File: config.mk
export PLATFORM = ihp-sg13g2
export DESIGN_NAME = mux_operand_stage
export DESIGN_NICKNAME = d
export VERILOG_FILES = /design/src/rtl/mux_operand_stage.sv
export SDC_FILE = /design/constraint.sdc
export NUM_CORES = 1
export LEC_CHECK = 0
export BUFFER_PORTS_ARGS = -buffer_cell sg13g2_buf_2
export CORE_AREA = 20 20 83 86
export DETAILED_ROUTE_END_ITERATION = 10
export DIE_AREA = 0 0 103 106
export MAX_ROUTING_LAYER = Metal4
export PLACE_DENSITY = 0.79
export SLEW_MARGIN = 20
export SYNTH_ARGS = -nofsm -noshare
export SYNTH_HDL_FRONTEND = slang
export SYNTH_SLANG_ARGS = --single-unit
File: constraint.sdc
create_clock -name CLK -period 2.5 [get_ports CLK]
set_input_delay 0.5 -clock CLK [delete_from_list [all_inputs] [get_ports CLK]]
set_output_delay 0.5 -clock CLK [all_outputs]
set_load 0.005 [all_outputs]
File: src/rtl/mux_operand_stage.sv
// -----------------------------------------------------------------------------
// mux_operand_stage
//   Two-entry registered operand buffer placed directly in front of the 2-input
//   word mux. The producer hands over {A,B,SEL} triples through a valid/ready
//   handshake. The triples are presented on OUT_* in strict FIFO order.
//   IN_READY depends only on registered state and RST. It never depends on
//   OUT_READY, so producer and consumer stalls stay decoupled.
//
//   Optional feature, controlled by the `MOS_STATS_EN macro:
//     defined   -> the CW parameter and the XFER_CNT port exist, and
//                  XFER_CNT counts completed output transfers.
//     undefined -> the counter and its port are absent. The default build
//                  leaves the macro undefined.
// -----------------------------------------------------------------------------
module mux_operand_stage #(
   parameter int k  = 4
`ifdef MOS_STATS_EN
  ,parameter int CW = 8
`endif
) (
   input  logic          CLK,
   input  logic          RST,
   input  logic          FLUSH,
   input  logic          IN_VALID,
   output logic          IN_READY,
   input  logic [k-1:0]  IN_A,
   input  logic [k-1:0]  IN_B,
   input  logic          IN_SEL,
   output logic          OUT_VALID,
   input  logic          OUT_READY,
   output logic [k-1:0]  OUT_A,
   output logic [k-1:0]  OUT_B,
   output logic          OUT_SEL,
   output logic [1:0]    COUNT
`ifdef MOS_STATS_EN
  ,output logic [CW-1:0] XFER_CNT
`endif
);

   // The state encoding equals the occupancy, so COUNT is the state itself.
   typedef enum logic [1:0] {
      ST_EMPTY = 2'd0,
      ST_ONE   = 2'd1,
      ST_FULL  = 2'd2
   } state_t;

   state_t         r_state;
   state_t         w_next_state;

   logic [k-1:0]   r_head_a;
   logic [k-1:0]   r_head_b;
   logic           r_head_sel;
   logic [k-1:0]   r_tail_a;
   logic [k-1:0]   r_tail_b;
   logic           r_tail_sel;

   logic           w_push;
   logic           w_pop;
   logic           w_push_eff;
   logic           w_pop_eff;

   assign w_push     = IN_VALID & IN_READY;
   assign w_pop      = OUT_VALID & OUT_READY;
   // FLUSH discards any handshake that happens in the same cycle.
   assign w_push_eff = w_push & ~FLUSH;
   assign w_pop_eff  = w_pop  & ~FLUSH;

   // State register: RST has the highest priority.
   always_ff @(posedge CLK) begin
      // NOTE: sequential state uses non-blocking (<=) assignments, so every
      // register samples the values from before the edge.
      if (RST) r_state <= ST_EMPTY;
      else     r_state <= w_next_state;
   end

   // Next-state logic: FLUSH wins over push/pop; otherwise track occupancy.
   always_comb begin
      // NOTE: the default assignment comes first, so no path leaves
      // w_next_state unassigned and no latch is inferred.
      w_next_state = r_state;
      if (FLUSH) begin
         w_next_state = ST_EMPTY;
      end else begin
         case (r_state)
            ST_EMPTY: if (w_push_eff) w_next_state = ST_ONE;
            ST_ONE: begin
               if (w_push_eff && !w_pop_eff)      w_next_state = ST_FULL;
               else if (w_pop_eff && !w_push_eff) w_next_state = ST_EMPTY;
            end
            ST_FULL:  if (w_pop_eff) w_next_state = ST_ONE;
            default:  w_next_state = ST_EMPTY;
         endcase
      end
   end

   // Output decode: flags and occupancy depend only on registered state and RST.
   always_comb begin
      IN_READY  = (r_state != ST_FULL) & ~RST;
      OUT_VALID = (r_state != ST_EMPTY);
      COUNT     = r_state;
   end

   // Data path: the head feeds the mux, and the tail holds the second entry.
   always_ff @(posedge CLK) begin
      // NOTE: the data registers are reset because OUT_A, OUT_B and OUT_SEL
      // must read zero during reset. FLUSH only clears the state, so the data
      // registers keep their values.
      if (RST) begin
         r_head_a   <= '0;
         r_head_b   <= '0;
         r_head_sel <= 1'b0;
         r_tail_a   <= '0;
         r_tail_b   <= '0;
         r_tail_sel <= 1'b0;
      end else begin
         if (w_pop_eff && r_state == ST_FULL) begin
            r_head_a   <= r_tail_a;
            r_head_b   <= r_tail_b;
            r_head_sel <= r_tail_sel;
         end else if (w_push_eff && (r_state == ST_EMPTY || w_pop_eff)) begin
            r_head_a   <= IN_A;
            r_head_b   <= IN_B;
            r_head_sel <= IN_SEL;
         end
         if (w_push_eff && !w_pop_eff && r_state == ST_ONE) begin
            r_tail_a   <= IN_A;
            r_tail_b   <= IN_B;
            r_tail_sel <= IN_SEL;
         end
      end
   end

   assign OUT_A   = r_head_a;
   assign OUT_B   = r_head_b;
   assign OUT_SEL = r_head_sel;

`ifdef MOS_STATS_EN
   logic [CW-1:0] r_xfer_cnt;

   // Transfer counter: counts pops and wraps naturally. Only RST clears it;
   // FLUSH does not.
   always_ff @(posedge CLK) begin
      if (RST)            r_xfer_cnt <= '0;
      else if (w_pop_eff) r_xfer_cnt <= r_xfer_cnt + 1'b1;
   end

   assign XFER_CNT = r_xfer_cnt;
`endif

endmodule

==> flow_summary.json, run 1 <==
{
  "place_area_sq_um": 2380,
  "cts_buffer_depth": 2,
  "reg2reg_depth": 5,
  "rsz0062_at_grt": "no",
  "vias": 1016,
  "die_y_microns": 106,
  "criticalPathCategory": "in2reg",
  "antenna_left": 0,
  "crit_chain": "buf_2 -> buf_1 -> nand3b_1 -> buf_1 -> a221oi_1 -> nor3_2",
  "drive_gt1_share_pct": 18.3,
  "ys_seq_elements": 20,
  "row_count": 16,
  "critPathMaxFanout": 8,
  "grtUsageTotal_pct": 7.36,
  "ys_seq_area_share_pct": 47.4,
  "syn_avg_cell_area_sq_um": 15.2,
  "drt_iter0_markers": 89,
  "clk_pin_slew_ns": 0.06,
  "dpl.hpwl_mm": 3.08,
  "clock-sinks": 20,
  "pin_count": 27,
  "grt_antenna_before_repair": 0,
  "fin_crit_sh_pct": 52.4,
  "synthesis.area_sq_um": 2070,
  "final_common_cell": "buf_2",
  "drt-total-wl_mm": 3.76,
  "cts_resized": 0,
  "report.final.slew_viol_count": 0,
  "ff_latch_area_sq_um": 980,
  "first_pass_iters": 4,
  "nFillCells": 212,
  "endpoint_kind": "flop",
  "grt_pass1_wl_mm": 6.21,
  "cp_top_family": "buffers and inverters",
  "synth_cells": 136,
  "yosysUniqueCellTypes": 23,
  "hold_viol_final": 0,
  "setup_tns_ns": 0,
  "multi_input_area_sq_um": 820,
  "grt_overflow": 0,
  "setup_viol": 0,
  "yosysWarnings": 1,
  "p_leak_nw": 92.2,
  "hold_class": "reg2reg",
  "cts_setup_buffers": 0,
  "start_kind": "primary input",
  "place.gp.congestion": 0.605,
  "layout.nets": 202,
  "root_buffer": "buf_2",
  "dr_wl_metal4_microns": 97,
  "grt_max_degree": 9,
  "vias_per_cell": 5.46,
  "min_period_ns": 1.31,
  "cp.arrival_ns": 1.39,
  "fanout_violations": 0,
  "crit_cells": 6,
  "synthToLayoutAreaGrowth_pct": 17.1,
  "wl_per_cell_microns": 20.2,
  "maxCapViolCount": 0,
  "cts_tree": "done",
  "die-width_microns": 103,
  "power_per_cell_area_nw_per_um2": 253,
  "ff2ff_setup_slack_ns": 1.39,
  "path_buf_inv": 3,
  "ir_drop_mv": 1.88,
  "num_tap_cells": 0,
  "clock_latency_ns": 0.19,
  "initial_core_util_pct": 54.8,
  "cp.required_ns": 2.58,
  "outcome": "completed",
  "die_area_sq_um": 10900,
  "critPathSlowestCell": "nand3b_1",
  "mostFrequentLayoutCells": "31 x buf_2, 21 x inv_1, 20 x dfrbpq_1, 20 x tiehi, 20 x a21oi_1",
  "grt_pass1_vias": 1075,
  "fmax_ghz": 0.763,
  "numCtsBuffers": 5,
  "cpMostUsedCell": "buf_1",
  "clock-skew-final_ns": 0.00289,
  "holdPathStages": 2,
  "p_total_mw": 0.612,
  "cts_max_level": 2,
  "wl_metal3_mm": 1.70,
  "slowest_delay_ns": 0.21,
  "stdcell_area_sq_um": 2420,
  "worst_pin_slew_ns": 0.169,
  "core-area_sq_um": 3770,
  "holdBufCountCts": 0,
  "drc_errors": 0,
  "io_buffers": 26,
  "n_antenna_cell": 0,
  "relSlewSlack_pct": 93.3,
  "wl_metal2_mm": 1.96
}
cells by family after synthesis:
group                  synth area share (%)
DFF                                    47.4
other                                 0.351
AOI/OAI and AO/OA                      16.5
and+or+nand+nor                        23.2
buffers and inverters                  12.6
power by group:
group	total, mW	internal [mW]	switching, mW
clock network	0.104	0.0397	0.0643
registers	0.449	0.445	0.00395
logic	0.0587	0.0273	0.0314
stage by stage:
step / cells / setup slack [ns] / hold slack, ns / utilization [%]
after floorplan: 155 / 1.12 / 0.278 / -
after global placement: 181 / 1.07 / 0.287 / 62.9
after detailed placement: 181 / 0.987 / 0.300 / 62.9
after CTS: 186 / 1.20 / 0.318 / 64.1
after global routing: 186 / 1.12 / 0.337 / 64.1
final: 186 / 1.19 / 0.312 / 64.1
path summary, 6_finish.rpt:
| kind | from | to |
|---|---|---|
| max | RST | OUT_A[2] |
| min reg2reg | r_tail_b[3] | r_tail_b[3] |
| min | r_tail_b[3] | r_tail_b[3] |
| max reg2reg | COUNT[0] | OUT_A[2] |
area by class of cell:
type / instances / area share, %
Clock buffer: 5 / 1.87
Inverter: 21 / 4.72
Multi-Input combinational cell: 83 / 33.9
Sequential cell: 20 / 40.5
Tie cell: 20 / 6.00
Timing Repair Buffer: 37 / 13.0
flip-flops by register name (all words and copies together), names as in the netlist:
register / cells
OUT_B: 4
OUT_SEL: 1
OUT_A: 4
r_tail_b: 4
COUNT: 2
r_tail_sel: 1
r_tail_a: 4
Yosys cell counts:
library cell  number  area share, %
nor3_1            10            4.4
nor2_2             1           0.53
and3_1             9            5.5
inv_1             21            5.5
o21ai_1            2           0.88
nand3b_1           1           0.61
buf_16             1            2.2
nand4_1            1           0.53
and2_1             3            1.3
nor2b_2            1           0.61
buf_1              4            1.4
a221oi_1           9            6.3
nand2_1           19            6.7
nor3_2             1           0.79
buf_4              3            2.1
a22oi_1            1           0.52
a21oi_1           20            8.8
dfrbpq_1          20             47
nor2_1             3            1.1
or2_1              1           0.44
buf_2              3            1.3
tiehi              1           0.35
and4_1             1           0.70
per-layer routing:
metal	share of wire, %	GRT usage [%]
Metal2	52	13.1
Metal4	2.6	0.184
Metal5	0	-
Metal3	45	8.36
worst min-delay path, stage by stage (launching register included):
cell and delay [ns]:
dfrbpq_1 0.19, nand2_1 0.03, a21oi_1 0.06
Power figures use the tool's default switching activity.
==> run 2: changes to the inputs <==
--- a/config.mk
+++ b/config.mk
@@ -5,12 +5,13 @@
 export SDC_FILE = /design/constraint.sdc
 export NUM_CORES = 1
 export LEC_CHECK = 0
+export ABC_AREA = 1
 export BUFFER_PORTS_ARGS = -buffer_cell sg13g2_buf_2
-export CORE_AREA = 20 20 83 86
+export CORE_MARGIN = 20
+export CORE_UTILIZATION = 55
 export DETAILED_ROUTE_END_ITERATION = 10
-export DIE_AREA = 0 0 103 106
 export MAX_ROUTING_LAYER = Metal4
-export PLACE_DENSITY = 0.79
+export PLACE_DENSITY = 0.81
 export SLEW_MARGIN = 20
 export SYNTH_ARGS = -nofsm -noshare
 export SYNTH_HDL_FRONTEND = slang
==> constraint.sdc (replaced) <==
create_clock -name CLK -period 1.3 [get_ports CLK]
set_input_delay 0.26 -clock CLK [delete_from_list [all_inputs] [get_ports CLK]]
set_output_delay 0.26 -clock CLK [all_outputs]
set_load 0.005 [all_outputs]
==> run 2 against run 1 <==
  * Non-clock buffer count down 1
  * Final area rose by 7.2%
  * Clock power rose by 91%
  * Setup slack got worse by 0.94 ns
  * Sequential share of layout area down 2.7 points
  * Worst hold slack got worse by 0.015 ns
  * Register-to-register slack got worse by 1.1 ns
  * Die area shrank 2.9%
  * First-iteration DRC count fell by 63%
  * Synthesized area rose by 5.4%
  * Final cell count rose by 21%
  * Global-route usage up 0.15 points
  * Largest power group unchanged
  * Highest routed layer unchanged
==> flow_summary.json, run 2 <==
{
  "drive_gt1_share_pct": 23.6,
  "fanout_violations": 0,
  "rsz0062_at_grt": "no",
  "clk_pin_slew_ns": 0.06,
  "grt_pass1_vias": 1117,
  "hold_class": "reg2reg",
  "min_period_ns": 1.05,
  "cp.required_ns": 1.04,
  "ff2ff_setup_slack_ns": 0.26,
  "die_y_microns": 103,
  "r2r_end": "OUT_B[2]",
  "report.final.slew_viol_count": 0,
  "critPathMaxFanout": 6,
  "die-width_microns": 103,
  "grtUsageTotal_pct": 7.51,
  "pin_count": 27,
  "place.gp.congestion": 0.592,
  "synth_cells": 169,
  "metal2_usage_pct": 15.0,
  "holdPathStages": 2,
  "synth_top_area_cell": "dfrbpq_1",
  "worst_slack_ns": 0.248,
  "drt_iter0_markers": 33,
  "ir_drop_mv": 3.99,
  "io_buffers": 26,
  "row_count": 15,
  "vias_per_cell": 4.80,
  "holdBufCountCts": 0,
  "root_buffer": "buf_2",
  "cts_max_level": 2,
  "cts_buffer_depth": 2,
  "final_common_cell": "nand2_1",
  "wl_metal3_mm": 1.55,
  "die_area_sq_um": 10600,
  "fin_crit_sh_pct": 80.9,
  "clock-sinks": 20,
  "outcome": "completed",
  "setup_tns_ns": 0,
  "wl_per_cell_microns": 16.8,
  "layout.nets": 241,
  "yosysWarnings": 1,
  "dpl.hpwl_mm": 3.12,
  "cp.arrival_ns": 0.79,
  "syn_avg_cell_area_sq_um": 12.9,
  "core-area_sq_um": 3540,
  "rr_startpoint": "COUNT[1]",
  "dp_cells": 220,
  "endpoint_kind": "output pin",
  "relSlewSlack_pct": 93.8,
  "synthSimpleGateAreaFrac_pct": 39.4,
  "reg2reg_depth": 8,
  "place_area_sq_um": 2550,
  "clock-skew-final_ns": 0.00341,
  "ys_seq_elements": 20,
  "synth_most_common_cell": "nand2_1",
  "p_leak_nw": 68.3,
  "min_from": "r_tail_a[1]",
  "synthFlopType": "dfrbpq_1",
  "dr_wl_metal4_microns": 47,
  "antenna_left": 0,
  "synth_comb_area_leader": "simple AND/OR/NAND/NOR gates",
  "stdcell_area_sq_um": 2590,
  "cts_resized": 0,
  "maxCapViolCount": 0,
  "synth_xor_area_share_pct": 0,
  "cts_setup_buffers": 0,
  "wl_metal2_mm": 2.18,
  "worst_pin_slew_ns": 0.155,
  "synthToLayoutAreaGrowth_pct": 19.1,
  "vias": 1081,
  "yosysUniqueCellTypes": 16,
  "fmax_ghz": 0.950,
  "ys_seq_area_share_pct": 45.0,
  "numCtsBuffers": 5,
  "grt_antenna_before_repair": 0,
  "grt_pass1_wl_mm": 6.26,
  "metal4_usage_pct": 0,
  "synth_top_area_share_pct": 45.0,
  "hold_path_end": "r_tail_a[1]",
  "drc_errors": 0,
  "power_per_cell_area_nw_per_um2": 448,
  "synth-compound-area-share_pct": 5.00,
  "hold_viol_final": 0,
  "drt-total-wl_mm": 3.77,
  "setup_viol": 0,
  "grt_max_degree": 9,
  "ys_top_cells_by_count": "55 x nand2_1, 24 x nor2_1, 22 x inv_1, 20 x dfrbpq_1, 11 x a21oi_1",
  "clock_latency_ns": 0.19,
  "synth.area.top_cells": "dfrbpq_1 45%, nand2_1 18%, nor2_1 8.0%",
  "initial_core_util_pct": 61.6,
  "criticalPathCategory": "reg2out",
  "first_pass_iters": 4,
  "n_antenna_cell": 0,
  "num_tap_cells": 0,
  "pre_cts_ws_ns": 0.217,
  "final_cells": 225,
  "grt_overflow": 0,
  "synthesis.area_sq_um": 2180,
  "cts_tree": "done",
  "synthMuxAreaShare_pct": 0,
  "start_kind": "flop",
  "grt_use_metal3_pct": 7.56,
  "mostFrequentLayoutCells": "55 x nand2_1, 33 x buf_2, 24 x nor2_1, 22 x inv_1",
  "busiest_layer": "Metal2"
}
-- run 2: worst max path at each step --
| stage | cells past startpoint | slack [ns] | to | from |
|---|---|---|---|---|
| 2_1_floorplan | 9 | 0.39 | OUT_A[2] | OUT_READY |
| 3_3_place_gp | 9 | 0.24 | OUT_A[1] | FLUSH |
| 3_5_place_dp | 10 | 0.22 | OUT_B[1] | OUT_READY |
| 4_1_cts | 4 | 0.24 | IN_READY | COUNT[1] |
| 5_1_grt | 8 | 0.15 | OUT_B[2] | COUNT[1] |
| 6_report | 4 | 0.25 | IN_READY | COUNT[1] |
-- run 2: area by class of cell --
class                           instances  area, sq um
Clock buffer                            5         45.4
Fill cell                             188          943
Inverter                               25          145
Multi-Input combinational cell        119          967
Sequential cell                        20          980
Tie cell                               20          145
Timing Repair Buffer                   36          312
-- run 2: critical path: stages (launching register included) --
cell	delay, ns
dfrbpq_1	0.26
nand2_1	0.13
inv_1	0.08
nor2_1	0.05
buf_2	0.08
-- run 2: cells by family after synthesis --
family | Yosys count
AND/OR/NAND/NOR | 107
flip-flops | 20
buffers and inverters | 29
AO/OA/AOI/OAI | 12
other | 1
-- run 2: through the flow --
stage | util [%] | hold slack [ns] | total power, mW
finish | 73.3 | 0.297 | 1.16
global route | 73.3 | 0.276 | 1.21
CTS | 73.3 | 0.280 | 1.17
detailed placement | 72.1 | 0.284 | 0.976
global placement | 72.1 | 0.278 | 0.973
floorplan | - | 0.266 | 0.937
-- run 2: power by group --
| part | total [mW] | internal (mW) | switching, mW |
|---|---|---|---|
| combinational | 0.108 | 0.0443 | 0.0640 |
| clock | 0.199 | 0.0764 | 0.123 |
| sequential | 0.855 | 0.849 | 0.00575 |
| total | 1.16 | 0.970 | 0.193 |
-- run 2: metal layers --
layer / part of all wire (%) / vias up
Metal1: - / 614
Metal2: 58 / 454
Metal3: 41 / 13
Metal4: 1.2 / 0
Metal5: 0 / -
